`src/rtl/muldiv_unit.sv`:
```
// rtl/muldiv_unit.sv - iterative multiply/divide unit with HI/LO result registers
//
// Purpose: multi-cycle MULT/MULTU/DIV/DIVU beside the execute-stage ALU.
//   A start in IDLE captures op/a/b. One setup cycle converts operands to
//   magnitudes (or resolves a zero divisor). WIDTH shift-add or restoring
//   shift-subtract steps follow. In the signed build, a FIX cycle then
//   applies the recorded result signs.
// Macro: MULDIV_SIGNED_EN - when defined, ops 00/10 are signed and the FIX
//   state plus negation logic exist; when undefined, op[0] is ignored,
//   all ops are unsigned and RUN goes straight to DONE.
// Ports:
//   clk, rst_n        - clock, asynchronous active-low reset
//   start, op, a, b   - request (sampled in IDLE), op select, operands
//   busy, done        - busy from the cycle after acceptance through done;
//                       done is a one-cycle completion pulse
//   hi, lo            - product[2W-1:W]/[W-1:0] or remainder/quotient
//   div_by_zero       - set with done when a divide had a zero divisor
module muldiv_unit #(
    parameter int WIDTH = 32
) (
    input  logic             clk,
    input  logic             rst_n,
    input  logic             start,
    input  logic [1:0]       op,
    input  logic [WIDTH-1:0] a,
    input  logic [WIDTH-1:0] b,
    output logic             busy,
    output logic             done,
    output logic [WIDTH-1:0] hi,
    output logic [WIDTH-1:0] lo,
    output logic             div_by_zero
);
    localparam int CW = $clog2(WIDTH);
    localparam logic [1:0] S_IDLE = 2'd0, S_RUN = 2'd1, S_FIX = 2'd2, S_DONE = 2'd3;

    logic [1:0]         state_q, state_d;
    logic [CW-1:0]      cnt_q, cnt_d;
    logic               setup_q, setup_d;
    logic               div_q, div_d;
    logic [WIDTH-1:0]   a_q, a_d;
    logic [WIDTH-1:0]   b_q, b_d;       // raw b, then multiplicand or divisor magnitude
    logic [2*WIDTH-1:0] acc_q, acc_d;
    logic [WIDTH-1:0]   hi_q, hi_d, lo_q, lo_d;
    logic               dbz_q, dbz_d, busy_q, busy_d, done_q, done_d;

    logic [WIDTH:0]     rem, diff, sum;
    logic [WIDTH-1:0]   a_mag, b_mag;

`ifdef MULDIV_SIGNED_EN
    logic sgn_q, sgn_d, neg_lo_q, neg_lo_d, neg_hi_q, neg_hi_d;
`else
    logic op0_unused;
    assign op0_unused = op[0];
`endif

    // state register and all datapath flops
    always_ff @(posedge clk or negedge rst_n) begin
        if (!rst_n) begin
            state_q  <= S_IDLE;
            cnt_q    <= '0;
            setup_q  <= 1'b0;
            div_q    <= 1'b0;
            a_q      <= '0;
            b_q      <= '0;
            acc_q    <= '0;
            hi_q     <= '0;
            lo_q     <= '0;
            dbz_q    <= 1'b0;
            busy_q   <= 1'b0;
            done_q   <= 1'b0;
`ifdef MULDIV_SIGNED_EN
            sgn_q    <= 1'b0;
            neg_lo_q <= 1'b0;
            neg_hi_q <= 1'b0;
`endif
        end else begin
            state_q  <= state_d;
            cnt_q    <= cnt_d;
            setup_q  <= setup_d;
            div_q    <= div_d;
            a_q      <= a_d;
            b_q      <= b_d;
            acc_q    <= acc_d;
            hi_q     <= hi_d;
            lo_q     <= lo_d;
            dbz_q    <= dbz_d;
            busy_q   <= busy_d;
            done_q   <= done_d;
`ifdef MULDIV_SIGNED_EN
            sgn_q    <= sgn_d;
            neg_lo_q <= neg_lo_d;
            neg_hi_q <= neg_hi_d;
`endif
        end
    end

    // next-state logic
    always_comb begin
        state_d = state_q;
        case (state_q)
            S_IDLE: if (start) state_d = S_RUN;
            S_RUN: begin
                if (setup_q) begin
                    if (div_q && (b_q == '0)) state_d = S_DONE;
                end else if (cnt_q == '0) begin
`ifdef MULDIV_SIGNED_EN
                    state_d = S_FIX;
`else
                    state_d = S_DONE;
`endif
                end
            end
            S_FIX:   state_d = S_DONE;
            default: state_d = S_IDLE;
        endcase
    end

    // datapath and registered outputs
    always_comb begin
        cnt_d    = cnt_q;
        setup_d  = setup_q;
        div_d    = div_q;
        a_d      = a_q;
        b_d      = b_q;
        acc_d    = acc_q;
        hi_d     = hi_q;
        lo_d     = lo_q;
        dbz_d    = dbz_q;
        rem      = {acc_q[2*WIDTH-1:WIDTH], acc_q[WIDTH-1]};
        diff     = rem - {1'b0, b_q};
        sum      = {1'b0, acc_q[2*WIDTH-1:WIDTH]} + (acc_q[0] ? {1'b0, b_q} : '0);
`ifdef MULDIV_SIGNED_EN
        sgn_d    = sgn_q;
        neg_lo_d = neg_lo_q;
        neg_hi_d = neg_hi_q;
        a_mag    = (sgn_q && a_q[WIDTH-1]) ? -a_q : a_q;
        b_mag    = (sgn_q && b_q[WIDTH-1]) ? -b_q : b_q;
`else
        a_mag    = a_q;
        b_mag    = b_q;
`endif
        busy_d   = (state_d != S_IDLE);
        done_d   = (state_d == S_DONE);

        case (state_q)
            S_IDLE: begin
                if (start) begin
                    div_d   = op[1];
                    a_d     = a;
                    b_d     = b;
                    cnt_d   = CW'(WIDTH - 1);
                    setup_d = 1'b1;
`ifdef MULDIV_SIGNED_EN
                    sgn_d   = ~op[0];
`endif
                end
            end
            S_RUN: begin
                if (setup_q) begin
                    setup_d = 1'b0;
                    if (state_d == S_DONE) begin
                        // zero divisor: dividend passes through unchanged
                        hi_d  = a_q;
                        lo_d  = '1;
                        dbz_d = 1'b1;
                    end else if (div_q) begin
                        acc_d = {{WIDTH{1'b0}}, a_mag};
                        b_d   = b_mag;
                    end else begin
                        acc_d = {{WIDTH{1'b0}}, b_mag};
                        b_d   = a_mag;
                    end
`ifdef MULDIV_SIGNED_EN
                    neg_lo_d = sgn_q & (a_q[WIDTH-1] ^ b_q[WIDTH-1]);
                    neg_hi_d = sgn_q & a_q[WIDTH-1];
`endif
                end else begin
                    cnt_d = cnt_q - 1'b1;
                    if (div_q) begin
                        // restoring step: quotient bit enters at the bottom
                        acc_d = {(diff[WIDTH] ? rem[WIDTH-1:0] : diff[WIDTH-1:0]),
                                 acc_q[WIDTH-2:0], ~diff[WIDTH]};
                    end else begin
                        acc_d = {sum, acc_q[WIDTH-1:1]};
                    end
                    if (state_d == S_DONE) begin
                        hi_d  = acc_d[2*WIDTH-1:WIDTH];
                        lo_d  = acc_d[WIDTH-1:0];
                        dbz_d = 1'b0;
                    end
                end
            end
`ifdef MULDIV_SIGNED_EN
            S_FIX: begin
                dbz_d = 1'b0;
                if (div_q) begin
                    lo_d = neg_lo_q ? -acc_q[WIDTH-1:0] : acc_q[WIDTH-1:0];
                    hi_d = neg_hi_q ? -acc_q[2*WIDTH-1:WIDTH] : acc_q[2*WIDTH-1:WIDTH];
                end else begin
                    {hi_d, lo_d} = neg_lo_q ? -acc_q : acc_q;
                end
            end
`endif
            default: ;
        endcase
    end

    assign busy        = busy_q;
    assign done        = done_q;
    assign hi          = hi_q;
    assign lo          = lo_q;
    assign div_by_zero = dbz_q;
endmodule
```
`config.mk`:
```
export PLATFORM = asap7
export DESIGN_NAME = muldiv_unit
export DESIGN_NICKNAME = d
export VERILOG_FILES = /design/src/rtl/muldiv_unit.sv
export SDC_FILE = /design/constraint.sdc
export NUM_CORES = 1
export LEC_CHECK = 0
export BUFFER_PORTS_ARGS = -buffer_cell BUFx3_ASAP7_75t_R
export CAP_MARGIN = 5
export CORE_ASPECT_RATIO = 1.25
export CORE_UTILIZATION = 61
export CORNER = WC
export CTS_CLUSTER_SIZE = 30
export DETAILED_ROUTE_END_ITERATION = 16
export PLACE_DENSITY = 0.79
export SETUP_SLACK_MARGIN = 10.0
export SYNTH_ARGS = -nofsm -noshare
export SYNTH_HDL_FRONTEND = slang
export SYNTH_SLANG_ARGS = --single-unit
```
`constraint.sdc`:
```
# times in ps, capacitances in fF
create_clock -name clk -period 960 [get_ports clk]
set_input_delay 48 -clock clk [delete_from_list [all_inputs] [get_ports clk]]
set_output_delay 48 -clock clk [all_outputs]
set_load 0.5 [all_outputs]
```
==> impl_metrics.toml, run 1 <==
[sta]
slew_viol_final = 0
max-slew-margin-rel_pct = 10.60
setup_ws_ps = 98.84
hold_ws_ps = -3.371
setup_viol = 0
tightest_slew_ps = 286.1
grt_setup_unrepaired = "false"
finalHoldViolCount = 2
fin_worst_skew_ps = 11.12
max_freq_mhz = 1161
finalSetupTns_ps = 0
fin_crit_sh_pct = 89.70
fin_crit_ps = 861.2

[route]
dr.pass1.iters = 4
wl_m4_um = 855
via_per_inst = 8.445
drc = 0
routed-wl-m3_um = 3538
vias = 20892
routed_wl_um = 6672
drt-m2-wl_um = 2023
post_drt_wl_per_cell_um = 2.697
drt_iter0_drc = 603
ant_nets = 0

[run_status]
violations = "negative hold slack"
status = "complete, but fails checks"

[logic_synthesis]
synthFlopType = "DFFASRHQNx1"
seq_area_frac_synth_pct = 29.92
syn_area_sq_um = 255.9
syn_inst = 1983
syn_avg_cell_area_sq_um = 0.1291
synth_seq_cells = 202
yosysTopAreaCellShare_pct = 29.92
synth.area.top_cells = "DFFASRHQNx1, AO21x1, OA211x2"
ys_types = 45
ys_warn_count = 1
synthArstFlopShare_pct = 100.0
synth.largest_area_cell = "DFFASRHQNx1"

[clock_tree]
cts_tree = "built"
numCtsBuffers = 14
cts.reportedPaths.clkPinSlew_ps = 25
cts_setup_buffers = 0
insertion_delay_ps = 118
cts.sinks = 202
cts_max_level = 1
clockBufferDepth = 3
root_buffer = "BUFx8"

[placement]
dpl_cell_area_sq_um = 270.9
gp_congestion = 0.6440
port_buffers = 134
dp_hpwl_um = 4789
pre_cts_slack_ps = 121.1

[critical_path]
cp-start-kind = "flip-flop"
cp_top_family = "compound AO/OA/AOI/OAI gates"
slowest_delay_ps = 132
crit_path_end_kind = "flip-flop"
arrival_ps = 934
cp_common_cell = "AO21x2"
crit_fanout = 18
slowest_stage = "DFFASRHQNx1"
crit_required_ps = 1033
cp_cell_sequence = "INVx1 -> AND2x2 -> FAx1 -> MAJx2 -> OA211x2 -> AO21x2 -> AO21x2 -> AO21x2 -> XNOR2x1 -> BUFx3 -> AND5x1 -> AOI221x1 -> OAI22x1"
cp.buffers_inverters = 2
crit_type = "reg -> reg"

[final_layout]
finalNetCount = 2369
multi_input_area_sq_um = 159.1
seqCellArea_sq_um = 76.57
area_delta_synth_final_pct = 11.24
num-fill-cells = 2076
diodes = 0
final_layout_size_suffix_gt1_share_pct = 38.81
design_area_sq_um = 284.7

[grt]
grt_usage_pct = 15.52
grt_max_degree = 124
grt_pass1_vias = 18416
grt_pass1_wl_um = 10070
grt.overflow.total = 0

[floorplan]
dieHeight_um = 24.90
io_pins = 136
die-area_sq_um = 505.9
die_x_um = 20.32
initial_core_util_pct = 61.82
rows = 84
fp.coreArea_sq_um = 414.0

[worst_hold_path]
worstHoldPathType = "in -> async"

[pwr]
total_leakage_power_nw = 2932
peakVddDrop_mv = 2.397
powerDensity_nw_per_um2 = 7885

[job]
drv_cap = 0
registers in the layout (all words and copies together), names as in the netlist:
signal	flops
acc_q	64
a_mag	32
b_mag	32
hi	32
lo	32
cnt_q	5
busy	1
div_by_zero	1
div_q	1
done	1
setup_q	1
report_power, final:
part           leakage [nW]  switching, mW  internal [mW]  total, mW
sequential              502          0.176          0.353      0.529
clock                   120         0.0731         0.0931      0.166
combinational          2310          0.734          0.813       1.55
total                  2930          0.983           1.26       2.24
area by class of cell:
type	count	area share, %
Tap cell	168	1.721
Clock inverter	3	0.1844
Multi-Input combinational cell	1465	55.87
Timing Repair Buffer	276	8.159
Tie cell	202	3.104
Clock buffer	21	1.900
Sequential cell	202	26.90
Inverter	137	2.156
synthesized netlist by cell type (64+ instances only):
cell	count
DFFASRHQNx1	202
AO21x1	179
AND2x2	158
BUFx2	143
INVx1	131
OA211x2	124
AND3x1	94
NOR2x1	93
NAND2x1	88
AOI21x1	85
OR3x1	85
XNOR2x2	80
OR2x2	66
OA21x2	64
cells by family after synthesis:
family	after synthesis	share of synthesized area [%]
XOR/XNOR	124	7.822
adder cells (fa/ha/maj)	31	1.647
AO/OA/AOI/OAI	667	30.01
buffers and inverters	315	7.919
AND/OR/NAND/NOR	643	22.66
flip-flops	202	29.92
other	1	0.01709
worst min-delay path: stages:
cell   delay, ps
BUFx2         20
BUFx8         34
BUFx8         58
cell usage in the layout (no fill, tap or decap), types with 8 or more instances in the layout:
master       instances
DFFASRHQNx1        202
XOR2x2              35
AO22x1              20
XNOR2x2             80
AOI211x1            11
AO32x1              40
NOR2x1              93
TIEHIx1            202
XNOR2x1              9
OAI22x1             17
BUFx2              126
AOI21x1             85
AO21x1             177
AO221x1             18
OR2x2               66
OR3x1               85
OR4x1               11
AO31x2               8
OA211x2            124
AND4x1              26
MAJx2               29
OA21x2              64
INVx1              129
AOI22x1             11
OAI21x1             62
AND3x1              94
BUFx3              143
AND2x2             158
NAND2x1             88
BUFx16f             13
what timing repair did:
action / in CTS / in global routing
endpoints found under the setup margin: 0 / 0
hold buffers: 96 / 0
endpoints found under the hold margin: 126 / 0
metrics by stage:
| stage | power, mW | util (%) | std cells |
|---|---|---|---|
| global placement | 2.024 | 65.43 | 2352 |
| CTS | 2.218 | 68.58 | 2472 |
| global route | 2.311 | 68.77 | 2474 |
| finish | 2.245 | 68.77 | 2474 |
| floorplan | 1.851 | - | 2184 |
| detailed placement | 2.045 | 65.43 | 2352 |
final timing paths:
check | startpoint | to | slack, ps | depth (start not counted)
max | b_mag[0] | acc_q[41] | 99 | 13
min | rst_n | acc_q[44] | -3 | 3
max reg2reg | b_mag[0] | acc_q[41] | 99 | 13
min reg2reg | lo[8] | lo[8] | 83 | 1
max in group asynchronous | rst_n | a_mag[17] | 850 | 3
min in group clk | b[17] | b_mag[17] | 3 | 4
per-layer routing:
metal / global-route usage (%) / vias up / share of wire (%)
M2: 34.34 / 11411 / 30
M4: 2.762 / 195 / 13
M7: 0.1558 / - / 0.10
M3: 34.42 / 1890 / 53
M1: - / 7388 / -
M5: 3.507 / 4 / 3.7
M6: 0.02506 / 4 / 0
(Power assumes the default switching activity.)
==> run 2: changes to the inputs <==
- BUFFER_PORTS_ARGS: -buffer_cell BUFx3_ASAP7_75t_R -> -buffer_cell BUFx2_ASAP7_75t_R
- GPL_TIMING_DRIVEN: default -> 0
==> run 2 against run 1 <==
  * The flow now finishes without violations
  * Flip-flop and latch count stayed put
  * Clock skew is 0.086 ps higher
  * Fmax is 7.6% lower
  * Global-route usage is 3.4 points higher
  * Design area is 3.1% higher
  * Clock power is 7% lower
  * Setup slack worse by 71 ps
  * Power is 5.1% higher
  * Core utilization is 2.1 points higher
  * Hold slack better by 5.8 ps
  * Via count is 8.2% higher
  * Die area stayed put
  * Critical endpoint is now hi[23]
==> impl_metrics.toml, run 2 (same netlist as run 1, synthesis figures left out) <==
[run_status]
status = "finished, final reports clean"

[clock_tree]
cts.reportedPaths.clkPinSlew_ps = 26
root_buffer = "BUFx8"
clockBufferDepth = 3
numCtsBuffers = 14
cts.sinks = 202
insertion_delay_ps = 121
cts_max_level = 1
cts_tree = "built"

[pwr]
total_leakage_power_nw = 3052
powerDensity_nw_per_um2 = 8037
swShare_pct = 45.26
power_frac_clock_pct = 6.6
pwr-share-seq_pct = 19.3
power.internal_mw = 1.288
power_frac_comb_pct = 74.2
peakVddDrop_mv = 3.310
p_total_mw = 2.358
power.switching_mw = 1.067

[sta]
max_freq_mhz = 1072
finalHoldViolCount = 0
setup_ws_ps = 27.59
grt_setup_unrepaired = "false"
fin_crit_ps = 932.4
tightest_slew_ps = 141.0
fin_worst_skew_ps = 11.21
setup_viol = 0
fin_crit_sh_pct = 97.13
slew_viol_final = 0
max-slew-margin-rel_pct = 55.93

[route]
dr.pass1.iters = 4
ant_nets = 0
vias = 22597
post_drt_wl_per_cell_um = 3.122
via_per_inst = 8.651
routed_wl_um = 8154
drt_iter0_drc = 639
drc = 0

[critical_path]
cp-start-kind = "flip-flop"
crit_required_ps = 1040
crit_fanout = 10
crit_type = "reg -> reg"
arrival_ps = 1013
crit_path_end_kind = "flip-flop"

[floorplan]
dieHeight_um = 24.90
die_x_um = 20.32
initial_core_util_pct = 61.82
io_pins = 136
die-area_sq_um = 505.9
fp.coreArea_sq_um = 414.0
rows = 84

[final_layout]
final_cell_mix = "BUFx2, DFFASRHQNx1, TIEHIx1, AO21x1, AND2x2"
largest_register_ffs = 64
diodes = 0
largest-register = "acc_q"
final_layout_size_suffix_gt1_share_pct = 42.14
area_delta_synth_final_pct = 14.65
num-fill-cells = 2258
finalNetCount = 2509
final_util_pct = 70.88
layout_commonest_cell = "BUFx2"
finalNonFillerCells = 2612

[placement]
dp.cells = 2489
gp_congestion = 0.6627
dp_hpwl_um = 6237
port_buffers = 134
pre_cts_slack_ps = -88.51

[grt]
grt_usage_pct = 18.96
grt.overflow.total = 0
grt_max_degree = 67
grt_pass1_wl_um = 11680
grt_pass1_vias = 19708

[worst_hold_path]
worstHoldPathType = "in -> reg"

[job]
drv_cap = 0
## run 2: cell types whose count changed in the layout (fill, tap and decap cells not counted), moves of 3 or more
cell	delta
BUFx6f	+10
BUFx5	-3
BUFx8	-3
BUFx3	-123
BUFx4f	+8
BUFx2	+250
BUFx10	-3
## run 2: path summary, 6_finish.rpt
path,cells past startpoint,slack (ps),startpoint,endpoint
max,17,28,acc_q[0],hi[23]
min,4,2,b[20],b_mag[20]
max reg2reg,17,28,acc_q[0],hi[23]
min reg2reg,1,84,lo[17],lo[17]
max in group asynchronous,5,809,rst_n,acc_q[23]
min in group asynchronous,4,4,rst_n,acc_q[50]
## run 2: timing repair
action | 4_1_cts | 5_1_grt
setup endpoints to repair | 24 | 3
hold buffers | 95 | 1
pin swaps | 2 | 1
endpoints found under the hold margin | 98 | 1
gates cloned | 0 | 0
setup buffers | 3 | 2
## run 2: power by group through the flow
stage | sequential [mW] | combinational (mW) | clock, mW
detailed placement | 0.456 | 1.69 | 0
global route | 0.458 | 1.79 | 0.159
finish | 0.455 | 1.75 | 0.155
floorplan | 0.429 | 1.42 | 0
CTS | 0.452 | 1.71 | 0.153
global placement | 0.457 | 1.68 | 0
## run 2: metrics by stage
| step | setup TNS (ps) | hold slack, ps | instance area (sq um) |
|---|---|---|---|
| finish | 0 | 2.459 | 293.4 |
| global route | 0 | 1.807 | 293.4 |
| CTS | 0 | 0.07509 | 293.1 |
| detailed placement | -1152 | 64.47 | 280.8 |
| global placement | -1067 | 83.65 | 279.4 |
| floorplan | 0 | 19.75 | 264.7 |
## run 2: worst max-delay path: stages (launching register included)
cell and delay, ps:
DFFASRHQNx1 112, BUFx6f 39, BUFx3 45, BUFx6f 46
BUFx4f 47, BUFx4f 48, OR2x2 45, FAx1 49
INVx1 37, AO21x1 38, OA33x2 60, AND3x2 39
OA211x2 56, NOR2x1 36, AO21x1 38, XNOR2x2 53
AO221x1 64, AOI22x1 27
## run 2: final cells by class
| cell class | count | area [sq um] | share of cell area [%] |
|---|---|---|---|
| buffer | 178 | 14.35 | 4.890 |
| tie | 202 | 8.835 | 3.011 |
| clock inverter | 4 | 0.4228 | 0.1441 |
| clock buffer | 18 | 4.593 | 1.565 |
| timing repair buffer | 238 | 18.62 | 6.346 |
| inverter | 137 | 6.080 | 2.072 |
| multi-input combinational | 1465 | 159.0 | 54.20 |
| tap | 168 | 4.899 | 1.670 |
| sequential | 202 | 76.57 | 26.10 |
## run 2: routing by layer
metal / vias up / GRT usage, % / wire length [um]
M1: 7662 / - / -
M2: 12172 / 39.80 / 2288
M3: 2433 / 40.80 / 4095
M4: 324 / 5.602 / 1332
M5: 6 / 6.171 / 429
M6: 0 / 0 / 8
M7: - / 0 / 0
==> run 3: changes to the inputs <==
--- a/config.mk
+++ b/config.mk
@@ -10,3 +10,3 @@
 export CORE_ASPECT_RATIO = 1.25
-export CORE_UTILIZATION = 61
+export CORE_UTILIZATION = 50
 export CORNER = WC
@@ -15,3 +15,3 @@
 export GPL_TIMING_DRIVEN = 0
-export PLACE_DENSITY = 0.79
+export PLACE_DENSITY = 0.67
 export SETUP_SLACK_MARGIN = 10.0
--- a/constraint.sdc
+++ b/constraint.sdc
@@ -4,2 +4,2 @@
 set_output_delay 48 -clock clk [all_outputs]
-set_load 0.5 [all_outputs]
+set_load 1 [all_outputs]
==> run 3 against run 2 <==
  * Critical path depth down 1
  * Flip-flop and latch count unchanged
  * Power up 0.97%
  * Clock power up 6%
  * Fmax up 2.1%
  * Setup slack better by 19 ps
  * Wire length up 5.1%
  * Sequential power about the same
  * Hold slack better by 3.6 ps
  * Global-route usage down 2.5 points
  * Critical endpoint unchanged
==> impl_metrics.toml, run 3 (same netlist as run 1, synthesis figures left out) <==
[final_layout]
finalNetCount = 2512
finalNonFillerCells = 2633
num-fill-cells = 2848
design_area_sq_um = 294.5
diodes = 0
final_layout_size_suffix_gt1_share_pct = 42.17
seqCellArea_sq_um = 76.57
largest_register_ffs = 64
layout_commonest_cell = "BUFx2"
final_util_pct = 58.07
area_delta_synth_final_pct = 15.08
final_cell_mix = "BUFx2, DFFASRHQNx1, TIEHIx1, AO21x1, AND2x2"
largest-register = "acc_q"
multi_input_area_sq_um = 159.0

[grt]
gr-usage-m4_pct = 4.580
grt_pass1_wl_um = 12150
grt_pass1_vias = 19522
grtUsagem3_pct = 35.72
grt_usage_pct = 16.48
grt_max_degree = 67
grt.overflow.total = 0
busiest_layer = "M3"
grtUsagem2_pct = 35.62

[sta]
max_freq_mhz = 1095
grt_setup_unrepaired = "false"
finalHoldViolCount = 0
fin_crit_ps = 913.3
slew_viol_final = 0
setup_viol = 0
max-slew-margin-rel_pct = 41.21
fin_worst_skew_ps = 11.68
finalSetupTns_ps = 0
setup_ws_ps = 46.69
fin_crit_sh_pct = 95.14
hold_ws_ps = 6.023
tightest_slew_ps = 188.1

[critical_path]
crit_path_end_kind = "flip-flop"
arrival_ps = 997
cp-start-kind = "flip-flop"
crit_required_ps = 1044
crit_type = "reg -> reg"
crit_fanout = 19

[route]
vias = 22396
via_per_inst = 8.506
drc = 0
routed_wl_um = 8572
post_drt_wl_per_cell_um = 3.256
drt_iter0_drc = 561
ant_nets = 0
dr.pass1.iters = 5

[placement]
port_buffers = 134
dp_hpwl_um = 6550
dpl_cell_area_sq_um = 281.3
pre_cts_slack_ps = -90.84
gp_congestion = 0.6672
dp.cells = 2507

[pwr]
peakVddDrop_mv = 2.704
power.internal_mw = 1.298
p_total_mw = 2.381
power_frac_clock_pct = 6.9
power.switching_mw = 1.080
swShare_pct = 45.34
pwr-share-seq_pct = 19.2
power_frac_comb_pct = 73.9
powerDensity_nw_per_um2 = 8084
total_leakage_power_nw = 3064

[clock_tree]
cts.sinks = 202
cts_max_level = 1
root_buffer = "BUFx8"
cts_tree = "built"
insertion_delay_ps = 121
cts.reportedPaths.clkPinSlew_ps = 24
numCtsBuffers = 14
clockBufferDepth = 3

[floorplan]
fp.coreArea_sq_um = 507.1
die_x_um = 22.23
die-area_sq_um = 606.8
rows = 93
initial_core_util_pct = 50.46
io_pins = 136
dieHeight_um = 27.29

[worst_hold_path]
worstHoldPathType = "in -> reg"

[run_status]
status = "finished, final reports clean"

[job]
drv_cap = 0
[run 3: routing by layer]
layer	routed length, um	share of wire [%]	vias to the layer above
M3	4329	51	2029
M4	1129	13	245
M5	344	4.0	4
M2	2764	32	12449
M6	3	0.035	0
M1	-	-	7669
M7	0	0	-
[run 3: power groups by stage]
stage               logic (mW)  registers (mW)  clock network, mW
global placement          1.70           0.460                  0
global route              1.81           0.461              0.171
finish                    1.76           0.456              0.164
detailed placement        1.72           0.458                  0
floorplan                 1.43           0.429                  0
CTS                       1.73           0.454              0.164
[run 3: what timing repair did]
action / 4_1_cts / 5_1_grt
setup endpoints to repair: 24 / 6
pin swaps: 2 / 1
resized for setup: 6 / 1
setup buffers: 2 / 2
endpoints found under the hold margin: 172 / 0
hold buffers: 101 / 0
[run 3: worst max-delay path, cell delays in order (launching register included)]
cell and delay, ps:
DFFASRHQNx1 106, BUFx6f 58, BUFx6f 48, BUFx4f 48, BUFx4f 50, OR2x2 46
FAx1 49, INVx1 38, AO21x1 38, OA33x2 59, AND3x1 44, OA211x2 61
NOR2x1 35, AO21x1 37, XNOR2x2 54, AO221x1 66, AOI22x1 28
[run 3: area by class of cell]
cell class | count | share of cell area [%]
Tie cell | 202 | 3.000
Timing Repair Buffer | 242 | 6.401
Buffer | 177 | 4.842
Sequential cell | 202 | 26.00
Multi-Input combinational cell | 1465 | 54.00
Clock buffer | 20 | 1.787
Clock inverter | 2 | 0.06436
Tap cell | 186 | 1.842
Inverter | 137 | 2.064
[run 3: worst paths after layout]
check | to | from | slack [ps] | cells after the start
setup / recovery | hi[23] | acc_q[0] | 47 | 16
hold / removal | b_mag[1] | b[1] | 6 | 4
setup reg to reg | hi[23] | acc_q[0] | 47 | 16
hold reg to reg | lo[16] | lo[16] | 84 | 1
max in group asynchronous | lo[24] | rst_n | 805 | 5
min in group asynchronous | b_mag[14] | rst_n | 7 | 4
